Note: the PDK is modified. The flow below ran on IHP SG13G2 with a modified .lib file, in which the cells' delays, pin capacitances and power were randomly rescaled. The results are therefore not those of the original IHP SG13G2. The other PDK files (.lef, .gds, wire RC) are unchanged.

`config.mk`:
```
export PLATFORM = ihp-sg13g2
export DESIGN_NAME = regfile_scoreboard
export DESIGN_NICKNAME = d
export VERILOG_FILES = /design/src/rtl/regfile_scoreboard.sv
export SDC_FILE = /design/constraint.sdc
export NUM_CORES = 2
export LEC_CHECK = 0
export BUFFER_PORTS_ARGS = -buffer_cell sg13g2_buf_2
export CORE_ASPECT_RATIO = 1.2
export CORE_MARGIN = 30
export CORE_UTILIZATION = 62
export DETAILED_ROUTE_END_ITERATION = 16
export GPL_TIMING_DRIVEN = 0
export LIB_FILES = /design/modified/sg13g2_stdcell_typ_1p20V_25C.lib
export PLACE_DENSITY = 0.82
export SYNTH_ARGS = -nofsm -noshare
export SYNTH_HDL_FRONTEND = slang
export SYNTH_SLANG_ARGS = --single-unit
```
`constraint.sdc`:
```
create_clock -name clk -period 2.1 [get_ports clk]
set_input_delay 0.21 -clock clk [delete_from_list [all_inputs] [get_ports clk]]
set_output_delay 0.21 -clock clk [all_outputs]
set_load 0.03 [all_outputs]
```
`src/rtl/regfile_scoreboard.sv`:
```
// regfile_scoreboard: register file with write-first bypass and per-register busy scoreboard
module regfile_scoreboard #(
    parameter int ADDRESS_WIDTH = 5,
    parameter int DATA_WIDTH    = 32,
    parameter int A0_INDEX      = 10
) (
    input  logic                     clk,
    input  logic                     rst_n,
    input  logic [ADDRESS_WIDTH-1:0] AD1,
    input  logic [ADDRESS_WIDTH-1:0] AD2,
    output logic [DATA_WIDTH-1:0]    RD1,
    output logic [DATA_WIDTH-1:0]    RD2,
    output logic                     STALL1,
    output logic                     STALL2,
    input  logic                     issue_valid,
    input  logic [ADDRESS_WIDTH-1:0] issue_rd,
    output logic                     issue_ready,
    input  logic                     WE3,
    input  logic [ADDRESS_WIDTH-1:0] AD3,
    input  logic [DATA_WIDTH-1:0]    WD3,
    output logic [DATA_WIDTH-1:0]    a0
);
    localparam int DEPTH = 2**ADDRESS_WIDTH;
    localparam logic [ADDRESS_WIDTH-1:0] A0_ADDR = ADDRESS_WIDTH'(A0_INDEX);

    logic [DATA_WIDTH-1:0] regs_q [DEPTH];
    logic [DEPTH-1:0]      busy_q, busy_d;
    logic                  wr_en, issue_acc;

    assign wr_en     = WE3 && AD3 != '0;
    assign issue_acc = issue_valid && issue_ready && issue_rd != '0;

    // Reads are forced to zero during reset and for index 0, otherwise the pending write wins
    assign RD1 = (!rst_n || AD1 == '0) ? '0 : (wr_en && AD3 == AD1) ? WD3 : regs_q[AD1];
    assign RD2 = (!rst_n || AD2 == '0) ? '0 : (wr_en && AD3 == AD2) ? WD3 : regs_q[AD2];
    assign a0  = (!rst_n || A0_ADDR == '0) ? '0 : (wr_en && AD3 == A0_ADDR) ? WD3 : regs_q[A0_ADDR];

    // A same-cycle writeback to a busy source resolves its hazard through the bypass
    assign STALL1      = rst_n && busy_q[AD1] && !(WE3 && AD3 == AD1);
    assign STALL2      = rst_n && busy_q[AD2] && !(WE3 && AD3 == AD2);
    assign issue_ready = !rst_n || !busy_q[issue_rd] || (WE3 && AD3 == issue_rd);

    // Next busy vector: writeback clears, an accepted issue sets and wins on the same index
    always_comb begin
        busy_d = busy_q;
        if (WE3) busy_d[AD3] = 1'b0;
        if (issue_acc) busy_d[issue_rd] = 1'b1;
        busy_d[0] = 1'b0;
    end

    // Data storage; index 0 is never written so it stays zero
    always_ff @(posedge clk or negedge rst_n) begin
        if (!rst_n) begin
            for (int i = 0; i < DEPTH; i++) regs_q[i] <= '0;
        end else if (wr_en) begin
            regs_q[AD3] <= WD3;
        end
    end

    // Busy bits, cleared asynchronously so reset drops every pending reservation
    always_ff @(posedge clk or negedge rst_n) begin
        if (!rst_n) busy_q <= '0;
        else        busy_q <= busy_d;
    end
endmodule

```
`ihp-sg13g2_excerpts/config.mk`:
```
# From ihp-sg13g2/config.mk (excerpt)
# A value set with ?= is a default, which the design's own settings replace.
export DONT_USE_CELLS += \
sg13g2_lgcp_1 \
sg13g2_sighold \
sg13g2_slgcp_1 \
sg13g2_dfrbp_2
export MIN_ROUTING_LAYER    ?= Metal2
export MAX_ROUTING_LAYER    ?= Metal5
```
`ihp-sg13g2_excerpts/tech.lef`:
```
# From ihp-sg13g2/lef/sg13g2_tech.lef (excerpt)
LAYER Metal2
  TYPE ROUTING ;
  DIRECTION VERTICAL ;
  PITCH 0.48 ;
  WIDTH 0.20 ;
END Metal2
LAYER Metal3
  TYPE ROUTING ;
  DIRECTION HORIZONTAL ;
  PITCH 0.42 ;
  WIDTH 0.20 ;
END Metal3
LAYER Metal4
  TYPE ROUTING ;
  DIRECTION VERTICAL ;
  PITCH 0.48 ;
  WIDTH 0.20 ;
END Metal4
LAYER Metal5
  TYPE ROUTING ;
  DIRECTION HORIZONTAL ;
  PITCH 0.42 ;
  WIDTH 0.20 ;
END Metal5
# From ihp-sg13g2/lef/sg13g2_stdcell.lef (excerpt)
SITE CoreSite
  CLASS CORE ;
  SIZE 0.48 BY 3.78 ;
END CoreSite
```
`ihp-sg13g2_excerpts/setRC.tcl`:
```
# From ihp-sg13g2/setRC.tcl (excerpt)
# Resistance in kohm and capacitance in pF, per um of wire. Final timing uses extracted values instead.
set_layer_rc -layer Metal2 -resistance 2.53519E-03 -capacitance 1.69121E-04
set_layer_rc -layer Metal3 -resistance 1.54329E-03 -capacitance 1.82832E-04
set_layer_rc -layer Metal4 -resistance 6.31424E-04 -capacitance 1.66454E-04
set_layer_rc -layer Metal5 -resistance 6.84051E-04 -capacitance 8.57431E-05
set_wire_rc -signal -resistance 2.07259E-03 -capacitance 1.73072E-04
set_wire_rc -clock -resistance 2.48603E-03 -capacitance 1.44812E-04
```
`ihp-sg13g2_excerpts/modified/cells.lib`:
```
/* modified .lib (not the original values) */
/* An excerpt, not the whole library; the values are the modified ones that the flow read. Cells:
   for some kinds of gate, the type with the most total area after synthesis. It also covers part of
   the worst setup path after synthesis. Some of that path's arcs have their delay table, with only
   the index points near the path's slews and loads. Where several tables fit an arc's edges, the
   slowest sets its delay; tables that set no delay on this path are left out. The other tables are
   samples, cut to their first index points. Other cells, attributes and tables are omitted. */
/* /design/modified/sg13g2_stdcell_typ_1p20V_25C.lib (modified) */
library (sg13g2_stdcell_typ_1p20V_25C) {
  delay_model : table_lookup;
  capacitive_load_unit (1,pf);
  leakage_power_unit : "1pW";
  time_unit : "1ns";
  voltage_unit : "1V";
  input_threshold_pct_fall : 50;
  input_threshold_pct_rise : 50;
  nom_voltage : 1.2;
  output_threshold_pct_fall : 50;
  output_threshold_pct_rise : 50;
  slew_lower_threshold_pct_fall : 20;
  slew_lower_threshold_pct_rise : 20;
  slew_upper_threshold_pct_fall : 80;
  slew_upper_threshold_pct_rise : 80;
  power_lut_template (POWER_7x7ds1) {
    variable_1 : input_transition_time;
    variable_2 : total_output_net_capacitance;
  }
  lu_table_template (TIMING_DELAY_7x7ds1) {
    variable_1 : input_net_transition;
    variable_2 : total_output_net_capacitance;
  }
  power_lut_template (passive_POWER_7x1ds1) {
    variable_1 : input_transition_time;
  }
  cell (sg13g2_a221oi_1) {
    area : 14.5152;
    cell_leakage_power : 222.577;
    pin (Y) {
      direction : "output";
      function : "!((A1*A2)+(B1*B2)+C1)";
      max_capacitance : 0.3;
      timing () {
        related_pin : "A1";
        timing_sense : negative_unate;
        timing_type : combinational;
        cell_rise (TIMING_DELAY_7x7ds1) {
          index_1 ("0.0186, 0.0966");
          index_2 ("0.001, 0.0234, 0.039");
          values ( \
            "0.117469, 0.338085, 0.489413", \
            "0.148651, 0.37158, 0.523284" \
          );
        }
      }
    }
    pin (A1) {
      direction : "input";
      capacitance : 0.00320387;
      rise_capacitance : 0.00317655;
      fall_capacitance : 0.0032312;
    }
    pin (A2) {
      direction : "input";
      capacitance : 0.00324267;
      rise_capacitance : 0.00329482;
      fall_capacitance : 0.00319053;
    }
    pin (B1) {
      direction : "input";
      capacitance : 0.00315849;
      rise_capacitance : 0.00314951;
      fall_capacitance : 0.00316748;
    }
    pin (B2) {
      direction : "input";
      capacitance : 0.00326224;
      rise_capacitance : 0.00333207;
      fall_capacitance : 0.00319242;
    }
    pin (C1) {
      direction : "input";
      capacitance : 0.00308437;
      rise_capacitance : 0.00316804;
      fall_capacitance : 0.0030007;
    }
  }
  cell (sg13g2_and2_1) {
    area : 9.072;
    cell_leakage_power : 283.477;
    pin (X) {
      direction : "output";
      function : "(A*B)";
      max_capacitance : 0.3;
      timing () {
        related_pin : "A";
        timing_sense : positive_unate;
        timing_type : combinational;
        cell_rise (TIMING_DELAY_7x7ds1) {
          index_1 ("0.0186, 0.0966, 0.174");
          index_2 ("0.001, 0.0234");
          values ( \
            "0.106739, 0.217482", \
            "0.158564, 0.270874", \
            "0.192574, 0.306214" \
          );
        }
      }
    }
    pin (A) {
      direction : "input";
      capacitance : 0.00294937;
      rise_capacitance : 0.00295147;
      fall_capacitance : 0.00294726;
    }
    pin (B) {
      direction : "input";
      capacitance : 0.0029419;
      rise_capacitance : 0.00300382;
      fall_capacitance : 0.00287998;
    }
  }
  cell (sg13g2_buf_2) {
    area : 9.072;
    cell_leakage_power : 459.309;
    pin (X) {
      direction : "output";
      function : "A";
      max_capacitance : 0.6;
      timing () {
        related_pin : "A";
        timing_sense : positive_unate;
        timing_type : combinational;
        cell_rise (TIMING_DELAY_7x7ds1) {
          index_1 ("0.0186, 0.0966, 0.174, 0.3294");
          index_2 ("0.001, 0.0468, 0.078, 0.1296");
          values ( \
            "0.0650392, 0.146394, 0.197162, 0.280625", \
            "0.10847, 0.191079, 0.24179, 0.325196", \
            "0.13657, 0.220898, 0.271687, 0.355195", \
            "0.177239, 0.266472, 0.316434, 0.399456" \
          );
        }
      }
      internal_power () {
        related_pin : "A";
        rise_power (POWER_7x7ds1) {
          index_1 ("0.0186, 0.0966, 0.174");
          index_2 ("0.001, 0.0468, 0.078");
          values ( \
            "0.00621667, 0.00684755, 0.00685779", \
            "0.00604724, 0.00651802, 0.0066736", \
            "0.00609555, 0.00635154, 0.0064167" \
          );
        }
      }
    }
    pin (A) {
      direction : "input";
      capacitance : 0.0031693;
      rise_capacitance : 0.00322223;
      fall_capacitance : 0.00311638;
    }
  }
  cell (sg13g2_buf_4) {
    area : 14.5152;
    pin (X) {
      direction : "output";
      function : "A";
      max_capacitance : 1.2;
      timing () {
        related_pin : "A";
        timing_sense : positive_unate;
        timing_type : combinational;
        cell_rise (TIMING_DELAY_7x7ds1) {
          index_1 ("0.0186, 0.0966");
          index_2 ("0.001, 0.0936, 0.156, 0.2592");
          values ( \
            "0.0822007, 0.169908, 0.220973, 0.304289", \
            "0.130572, 0.219651, 0.270451, 0.353944" \
          );
        }
      }
    }
    pin (A) {
      direction : "input";
      capacitance : 0.0044796;
      rise_capacitance : 0.00466963;
      fall_capacitance : 0.00428958;
    }
  }
  cell (sg13g2_buf_8) {
    area : 23.5872;
    pin (X) {
      direction : "output";
      function : "A";
      max_capacitance : 2.4;
      timing () {
        related_pin : "A";
        timing_sense : positive_unate;
        timing_type : combinational;
        cell_rise (TIMING_DELAY_7x7ds1) {
          index_1 ("0.0186, 0.0966");
          index_2 ("0.001, 0.1872");
          values ( \
            "0.0648097, 0.149305", \
            "0.108667, 0.194526" \
          );
        }
      }
    }
    pin (A) {
      direction : "input";
      capacitance : 0.0103646;
      rise_capacitance : 0.0105377;
      fall_capacitance : 0.0101915;
    }
  }
  cell (sg13g2_dfrbpq_1) {
    area : 48.9888;
    cell_leakage_power : 699.407;
    pin (Q) {
      direction : "output";
      function : "IQ";
      max_capacitance : 0.3;
      timing () {
        related_pin : "CLK";
        timing_sense : non_unate;
        timing_type : rising_edge;
        cell_rise (TIMING_DELAY_7x7ds1) {
          index_1 ("0.0186, 0.0966, 0.174");
          index_2 ("0.001, 0.0234, 0.039");
          values ( \
            "0.167254, 0.237065, 0.283413", \
            "0.207455, 0.277881, 0.324353", \
            "0.234921, 0.305218, 0.351678" \
          );
        }
      }
    }
    pin (CLK) {
      direction : "input";
      capacitance : 0.00265889;
      rise_capacitance : 0.00285058;
      fall_capacitance : 0.00243526;
      internal_power () {
        rise_power (passive_POWER_7x1ds1) {
          index_1 ("0.0186, 0.0966");
          values ( \
            "0.00607574, 0.00586328" \
          );
        }
      }
    }
    pin (D) {
      direction : "input";
      capacitance : 0.00136284;
      rise_capacitance : 0.00135315;
      fall_capacitance : 0.00137253;
    }
    pin (RESET_B) {
      direction : "input";
      capacitance : 0.00488319;
      rise_capacitance : 0.00489273;
      fall_capacitance : 0.00487524;
    }
    ff (IQ,IQN) {
      clear : "RESET_B'";
      clocked_on : "CLK";
      next_state : "D";
    }
  }
  cell (sg13g2_inv_1) {
    area : 5.4432;
    cell_leakage_power : 122.226;
    pin (Y) {
      direction : "output";
      function : "!(A)";
      max_capacitance : 0.3;
      timing () {
        related_pin : "A";
        timing_sense : negative_unate;
        timing_type : combinational;
        cell_rise (TIMING_DELAY_7x7ds1) {
          index_1 ("0.0186, 0.0966, 0.174");
          index_2 ("0.001, 0.0234, 0.039");
          values ( \
            "0.0366052, 0.151116, 0.228084", \
            "0.0709035, 0.226735, 0.306769", \
            "0.0880376, 0.286633, 0.376002" \
          );
        }
      }
    }
    pin (A) {
      direction : "input";
      capacitance : 0.00263805;
      rise_capacitance : 0.00268566;
      fall_capacitance : 0.00259045;
    }
  }
  cell (sg13g2_mux2_1) {
    area : 18.144;
    cell_leakage_power : 615.847;
    pin (X) {
      direction : "output";
      function : "(!S*A0)+(S*A1)";
      max_capacitance : 0.3;
      internal_power () {
        related_pin : "S";
        rise_power (POWER_7x7ds1) {
          index_1 ("0.0186, 0.0966, 0.174");
          index_2 ("0.001, 0.0234, 0.039");
          values ( \
            "0.00499222, 0.00520155, 0.00521668", \
            "0.00494199, 0.0051407, 0.00517282", \
            "0.00492483, 0.0050846, 0.00511848" \
          );
        }
      }
    }
    pin (A0) {
      direction : "input";
      capacitance : 0.00392058;
      rise_capacitance : 0.00398044;
      fall_capacitance : 0.00386069;
    }
    pin (A1) {
      direction : "input";
      capacitance : 0.0040673;
      rise_capacitance : 0.00412693;
      fall_capacitance : 0.00400767;
    }
    pin (S) {
      direction : "input";
      capacitance : 0.00712094;
      rise_capacitance : 0.00718619;
      fall_capacitance : 0.00705568;
    }
  }
  cell (sg13g2_mux4_1) {
    area : 38.1024;
    pin (X) {
      direction : "output";
      function : "(A0*(!S0*!S1))+(A1*(S0*!S1))+(A2*(!S0*S1))+(A3*(S0*S1))";
      max_capacitance : 0.3;
      timing () {
        related_pin : "S1";
        timing_sense : positive_unate;
        timing_type : combinational;
        when : "(!A1 * A3 * S0)";
        cell_rise (TIMING_DELAY_7x7ds1) {
          index_1 ("0.0966, 0.174, 0.3294");
          index_2 ("0.001, 0.0234");
          values ( \
            "0.141454, 0.251116", \
            "0.169495, 0.28074", \
            "0.20814, 0.323937" \
          );
        }
      }
    }
    pin (A0) {
      direction : "input";
      capacitance : 0.00392318;
      rise_capacitance : 0.00398449;
      fall_capacitance : 0.00386188;
    }
    pin (A1) {
      direction : "input";
      capacitance : 0.00389123;
      rise_capacitance : 0.00394878;
      fall_capacitance : 0.00383371;
    }
    pin (A2) {
      direction : "input";
      capacitance : 0.00392128;
      rise_capacitance : 0.00398015;
      fall_capacitance : 0.00386241;
    }
    pin (A3) {
      direction : "input";
      capacitance : 0.00400836;
      rise_capacitance : 0.00406558;
      fall_capacitance : 0.00395113;
    }
    pin (S0) {
      direction : "input";
      capacitance : 0.0116308;
      rise_capacitance : 0.0138612;
      fall_capacitance : 0.00940033;
    }
    pin (S1) {
      direction : "input";
      capacitance : 0.00707545;
      rise_capacitance : 0.00715335;
      fall_capacitance : 0.00699755;
    }
  }
  cell (sg13g2_nand2_1) {
    area : 7.2576;
    cell_leakage_power : 94.2449;
    pin (Y) {
      direction : "output";
      function : "!(A*B)";
      max_capacitance : 0.3;
      timing () {
        related_pin : "A";
        timing_sense : negative_unate;
        timing_type : combinational;
        cell_rise (TIMING_DELAY_7x7ds1) {
          index_1 ("0.0186, 0.0966");
          index_2 ("0.001, 0.0234");
          values ( \
            "0.025217, 0.0964149", \
            "0.0485132, 0.143759" \
          );
        }
      }
    }
    pin (A) {
      direction : "input";
      capacitance : 0.00349198;
      rise_capacitance : 0.00354244;
      fall_capacitance : 0.00344151;
    }
    pin (B) {
      direction : "input";
      capacitance : 0.00360353;
      rise_capacitance : 0.0037462;
      fall_capacitance : 0.00346084;
    }
  }
  cell (sg13g2_nor2_1) {
    area : 7.2576;
    pin (Y) {
      direction : "output";
      function : "!(A+B)";
      max_capacitance : 0.3;
      timing () {
        related_pin : "B";
        timing_sense : negative_unate;
        timing_type : combinational;
        cell_fall (TIMING_DELAY_7x7ds1) {
          index_1 ("0.0186, 0.0966");
          index_2 ("0.001, 0.0234");
          values ( \
            "0.0241326, 0.0811147", \
            "0.0475162, 0.131759" \
          );
        }
      }
    }
    pin (A) {
      direction : "input";
      capacitance : 0.00419614;
      rise_capacitance : 0.00415681;
      fall_capacitance : 0.00423547;
    }
    pin (B) {
      direction : "input";
      capacitance : 0.0040283;
      rise_capacitance : 0.00413002;
      fall_capacitance : 0.00392657;
    }
  }
  cell (sg13g2_nor2b_1) {
    area : 9.072;
    cell_leakage_power : 149.797;
    pin (Y) {
      direction : "output";
      function : "!(A+!B_N)";
      max_capacitance : 0.3;
    }
    pin (A) {
      direction : "input";
      capacitance : 0.0040344;
      rise_capacitance : 0.00413638;
      fall_capacitance : 0.00393242;
    }
    pin (B_N) {
      direction : "input";
      capacitance : 0.00312698;
      rise_capacitance : 0.00316866;
      fall_capacitance : 0.00308532;
    }
  }
  cell (sg13g2_o21ai_1) {
    area : 9.072;
    cell_leakage_power : 265.944;
    pin (Y) {
      direction : "output";
      function : "!((A1+A2)*B1)";
      max_capacitance : 0.3;
      timing () {
        related_pin : "A1";
        timing_sense : negative_unate;
        timing_type : combinational;
        cell_rise (TIMING_DELAY_7x7ds1) {
          index_1 ("0.0186, 0.0966, 0.174");
          index_2 ("0.001, 0.0234");
          values ( \
            "0.106278, 0.355567", \
            "0.151604, 0.407091", \
            "0.181076, 0.451186" \
          );
        }
      }
    }
    pin (A1) {
      direction : "input";
      capacitance : 0.00354013;
      rise_capacitance : 0.00363739;
      fall_capacitance : 0.00344287;
    }
    pin (A2) {
      direction : "input";
      capacitance : 0.00350763;
      rise_capacitance : 0.00370392;
      fall_capacitance : 0.00331134;
    }
    pin (B1) {
      direction : "input";
      capacitance : 0.00337011;
      rise_capacitance : 0.0034646;
      fall_capacitance : 0.00327562;
    }
  }
  cell (sg13g2_or2_1) {
    area : 9.072;
    cell_leakage_power : 168.896;
    pin (X) {
      direction : "output";
      function : "(A+B)";
      max_capacitance : 0.3;
      timing () {
        related_pin : "A";
        timing_sense : positive_unate;
        timing_type : combinational;
        cell_rise (TIMING_DELAY_7x7ds1) {
          index_1 ("0.0186, 0.0966");
          index_2 ("0.001, 0.0234");
          values ( \
            "0.0913141, 0.198192", \
            "0.151519, 0.259245" \
          );
        }
      }
    }
    pin (A) {
      direction : "input";
      capacitance : 0.00241938;
      rise_capacitance : 0.00241011;
      fall_capacitance : 0.00242863;
    }
    pin (B) {
      direction : "input";
      capacitance : 0.00225118;
      rise_capacitance : 0.00230198;
      fall_capacitance : 0.00220036;
    }
  }
  cell (sg13g2_xor2_1) {
    area : 14.5152;
    cell_leakage_power : 288.315;
    pin (X) {
      direction : "output";
      function : "(A^B)";
      max_capacitance : 0.3;
      timing () {
        related_pin : "A";
        timing_sense : non_unate;
        timing_type : combinational;
        cell_rise (TIMING_DELAY_7x7ds1) {
          index_1 ("0.0186, 0.0966");
          index_2 ("0.001, 0.0234");
          values ( \
            "0.0745823, 0.242147", \
            "0.110921, 0.284184" \
          );
        }
      }
    }
    pin (A) {
      direction : "input";
      capacitance : 0.0052282;
      rise_capacitance : 0.00529042;
      fall_capacitance : 0.00516596;
    }
    pin (B) {
      direction : "input";
      capacitance : 0.00467341;
      rise_capacitance : 0.00474726;
      fall_capacitance : 0.00459955;
    }
  }
}
```
The following results are with the modified .lib, not the original.
---- Cells and area after synthesis, for the excerpt's cell types ----
cells by type
  cell                           count  area (um2)
  dfrbpq_1                       1023   50115.5
  mux2_1                         1135   20593.4
  mux4_1                         414    15774.4
  buf_2                          223    2023.1
  a221oi_1                       137    1988.6
  o21ai_1                        169    1533.2
  buf_4                          100    1451.5
  buf_8                          45     1061.4
  nand2_1                        137    994.3
  nor2b_1                        109    988.8
  nor2_1                         107    776.6
  and2_1                         45     408.2
  xor2_1                         10     145.2
  or2_1                          12     108.9
  inv_1                          9      49.0
  types not in the excerpt (21)  584    5654.9
  total                          4259   103667.0

---- Slew, load and delay along the worst setup path after synthesis ----
OpenSTA, ideal clock, no wires.
start of the path
  path kind ............................... input port to output port
  input arrival ........................... 0.2100 ns
arc by arc
  cell    pins     edge in and out  slew at the input (ns)  output load (pF)  cell delay (ns)  arrival at the output (ns)
  buf_4   A -> X   rise -> rise     0.0000                  0.0336            0.1014           0.3114
  buf_8   A -> X   rise -> rise     0.0574                  0.0631            0.1150           0.4264
  buf_4   A -> X   rise -> rise     0.0531                  0.0942            0.1924           0.6188
  buf_2   A -> X   rise -> rise     0.1250                  0.0716            0.2423           0.8611
  mux4_1  S1 -> X  rise -> rise     0.1793                  0.0041            0.1860           1.0472
  mux4_1  A3 -> X  rise -> rise     0.0567                  0.0041            0.2288           1.2760
  nor2_1  B -> Y   rise -> fall     0.0587                  0.0041            0.0459           1.3219
  nor4_1  C -> Y   fall -> rise     0.0622                  0.0300            0.5024           1.8243
end of the path
  data arrival time ....................... 1.8243 ns
  required time ........................... 1.8900 ns
  setup slack ............................. 0.0657 ns

The following results are with the modified .lib, not the original.
==> flow_summary_export.csv <==
group,metric,value,unit
global_route,grt_max_degree,17,
timing,clock_skew,0.00796,ns
final_layout,drive_gt1_share,26.2,%
drt,drc,0,
global_route,grt_overflow_total,0,
worst_setup_path,reg2reg_slack,-0.15,ns
drt,drt-initial-drc-count,12552,
flow_run,maxCapViolations,0,
floorplan,tap_cells,0,
timing,fmax,306,MHz
global_route,antenna_found_initial,2,
worst_setup_path,crit_path_start,"regs_q[288]",
logic_synthesis,synthFlopType,"dfrbpq_1",
placed_design,gp_congestion,0.642,
cts,cts_buffer_depth,4,
final_layout,nFillCells,4221,
global_route,grt_pass1_vias,49698,
worst_setup_path,slowest_stage,"o21ai_1",
logic_synthesis,ys_ff_latch,1023,
timing,finalWorstPathRequiredPeriod,3.26,ns
cts,cts_tree,"done",
worst_setup_path,crit_path_max_fanout,3,
global_route,grt_usage,24.7,%
placed_design,place_area,0.109,mm2
power_and_ir_drop,p_leak,8520,nW
cts,numCtsBuffers,177,
floorplan,die_h,508,um
drt,via_count,59627,
worst_setup_path,cp.required,1.89,ns
logic_synthesis,ys_top_cells_by_area,"dfrbpq_1 (48%), mux2_1 (20%), mux4_1 (15%)",
floorplan,start_util,62.3,%
drt,ant_nets,0,
worst_setup_path,path_class,"reg -> out",
floorplan,design.core.area,0.166,mm2
logic_synthesis,yosysTopAreaCellShare,48.3,%
timing,report.final.slew_viol_count,0,
logic_synthesis,synth.largest_area_cell,"dfrbpq_1",
worst_setup_path,rr_startpoint,"busy_q[28]",
worst_setup_path,start_kind,"flop",
drt,viasPerCell,10.7,
outcome,status,"finished with violations",
floorplan,dieArea,0.220,mm2
power_and_ir_drop,ir_drop,6.50,mV
timing,grt_setup_unrepaired,"yes",
logic_synthesis,syn_area_per_cell,24.3,um2
logic_synthesis,synth.net_count,4315,
final_layout,diodes,0,
timing,tns,-62.66,ns
worst_setup_path,worstRegToRegCells,10,
power_and_ir_drop,p_per_area,339,mW/mm2
worst_setup_path,cpMostUsedCell,"o21ai_1",
final_layout,layout.cells.non_filler,5547,
cts,cts_root_buf,"buf_16",
worst_setup_path,end_kind,"output port",
drt,routed_wl,487000,um
logic_synthesis,seq_area_frac_synth,48.3,%
global_route,grt_pass1_wl,568000,um
logic_synthesis,ys_warn_count,1,
placed_design,dpl.cell_count,4960,
final_layout,ff_latch_area,0.0503,mm2
drt,wl_per_cell,87.9,um
floorplan,num_rows,118,
floorplan,die_w,433,um
timing,setup_ws,-1.16,ns
final_layout,multi_input_area,0.0485,mm2
min_path,hp-class,"in -> reg",
drt,first_pass_iters,15,
timing,hold_viol_final,0,
timing,fin_hold_ws,0.0753,ns
logic_synthesis,synth_cell_type_count,36,
cts,htree_levels,5,
cts,clock_sinks,1023,
final_layout,final_nets,5604,
logic_synthesis,synthCells,4259,
worst_setup_path,critPathMaxStageDelay,0.60,ns
placed_design,io_buffers,103,
cts,clkLatencyLatePin,0.54,ns
outcome,violations,"max-fanout violations, negative setup slack",
timing,post-route-period-util,155,%
timing,tightest_slew,0.794,ns
worst_setup_path,r2r-end,"busy_q[19]",
logic_synthesis,synthesis.area,0.104,mm2
worst_setup_path,crit_path_end,"RD1[0]",
placed_design,hpwl,303000,um
final_layout,postLayoutCellArea,0.135,mm2
timing,drv_fanout,1,
cts,clk_pin_slew,0.03,ns
timing,setup_viol,348,
worst_setup_path,crit_arrival,3.05,ns
final_layout,syn_to_final_growth,30.5,%
worst_setup_path,worstPathCellList,"buf_1 > mux4_1 > o21ai_1 > o21ai_1 > nand2_1 > o21ai_1 > buf_2",
floorplan,num_io_pins,155,
timing,timing.slew.headroom,68.3,%
==> routing by layer <==
layer | GRT usage (%) | vias up | wire length (um)
Metal2 | 49.2 | 27649 | 160000
Metal3 | 33.7 | 9148 | 169000
Metal5 | 2.95 | - | 29600
Metal4 | 16.1 | 2866 | 128000
Metal1 | - | 19964 | -
==> state kept, by name, summed over array words and instances (netlist names) <==
signal and flops:
regs_q 992, busy_q 31
==> area by class of cell <==
cell class,count,area share (%)
plain buffers,518,6.90
clock buffers,178,5.94
inverters,11,0.0872
multi-input cells,2687,35.8
flip-flops and latches,1023,37.2
repair buffers,1130,14.1
==> Yosys cell counts, drive strengths merged, types with 18 or more instances <==
cell type  count
nor4          18
mux2        1135
nor2         108
nand2b        77
a221oi       137
nand3         39
o21ai        169
a21o          24
nand2        137
nor3          59
a21oi         32
buf          538
mux4         414
dfrbpq      1023
and2          45
a22oi        111
nor2b        110
nand4         29
==> per-stage QoR <==
step | utilization, % | total power (W) | setup WS, ns
floorplan | - | 0.0232 | 0.0657
detailed placement | 65.5 | 0.0267 | -2.88
finish | 81.3 | 0.0459 | -1.16
global placement | 62.9 | 0.0267 | -13.36
CTS | 78.9 | 0.0420 | -0.625
global route | 81.3 | 0.0459 | -1.10
==> cell families (layout without fill, tap and decap cells) <==
logic type | count (synthesis) | in the layout | share of synthesized area, %
mux | 1549 | 1549 | 35.1
flops | 1023 | 1023 | 48.3
simple gates | 651 | 651 | 5.43
buf+inv | 549 | 1837 | 5.81
compound gates | 473 | 473 | 5.14
xor+xnor | 14 | 14 | 0.196
==> cell usage in the layout (no fill, tap or decap), drive strengths merged <==
cell type / count
o21ai: 169
a21oi: 32
and4: 1
nand4: 29
nand2: 137
nor2b: 110
nand3b: 7
buf: 1815
dfrbpq: 1023
a22oi: 111
nor4: 18
a221oi: 137
inv: 11
a21o: 24
or2: 12
mux4: 414
mux2: 1135
dlygate4sd3: 11
nand2b: 77
xor2: 10
and3: 5
and2: 45
or3: 4
nor2: 108
nor3: 59
xnor2: 4
nand3: 39
==> worst min-delay path by stage <==
stage	cells past startpoint	startpoint	slack, ns	to
finish	2	WD3[8]	0.08	regs_q[680]
global route	2	WD3[6]	0.005	regs_q[646]
CTS	2	WD3[9]	0.002	regs_q[649]
detailed placement	1	regs_q[476]	0.39	regs_q[476]
global placement	2	busy_q[11]	0.38	busy_q[11]
floorplan	0	rst_n	0.31	busy_q[10]
==> where the power goes <==
| part | total (W) | internal, W | switching [W] |
|---|---|---|---|
| logic | 0.00999 | 0.00361 | 0.00637 |
| clock network | 0.0153 | 0.00787 | 0.00746 |
| registers | 0.0206 | 0.0173 | 0.00331 |
| total | 0.0459 | 0.0288 | 0.0171 |
==> what timing repair did <==
item / CTS / global route
setup buffers: 256 / 195
setup endpoints to repair: 206 / 270
gates resized for setup: 1469 / 373
hold buffers: 11 / 0
pin swaps: 260 / 218
endpoints found under the hold margin: 18 / 0
==> worst max-delay path, delay by kind of cell, from the launching register on <==
| family | cells | cell delay [ns] |
|---|---|---|
| muxes | 1 | 0.34 |
| buffers and inverters | 2 | 0.43 |
| and+or+nand+nor | 1 | 0.20 |
| AOI/OAI and AO/OA | 3 | 1.34 |
| DFF | 1 | 0.22 |
No activity file was read; power rests on OpenSTA's default activity.
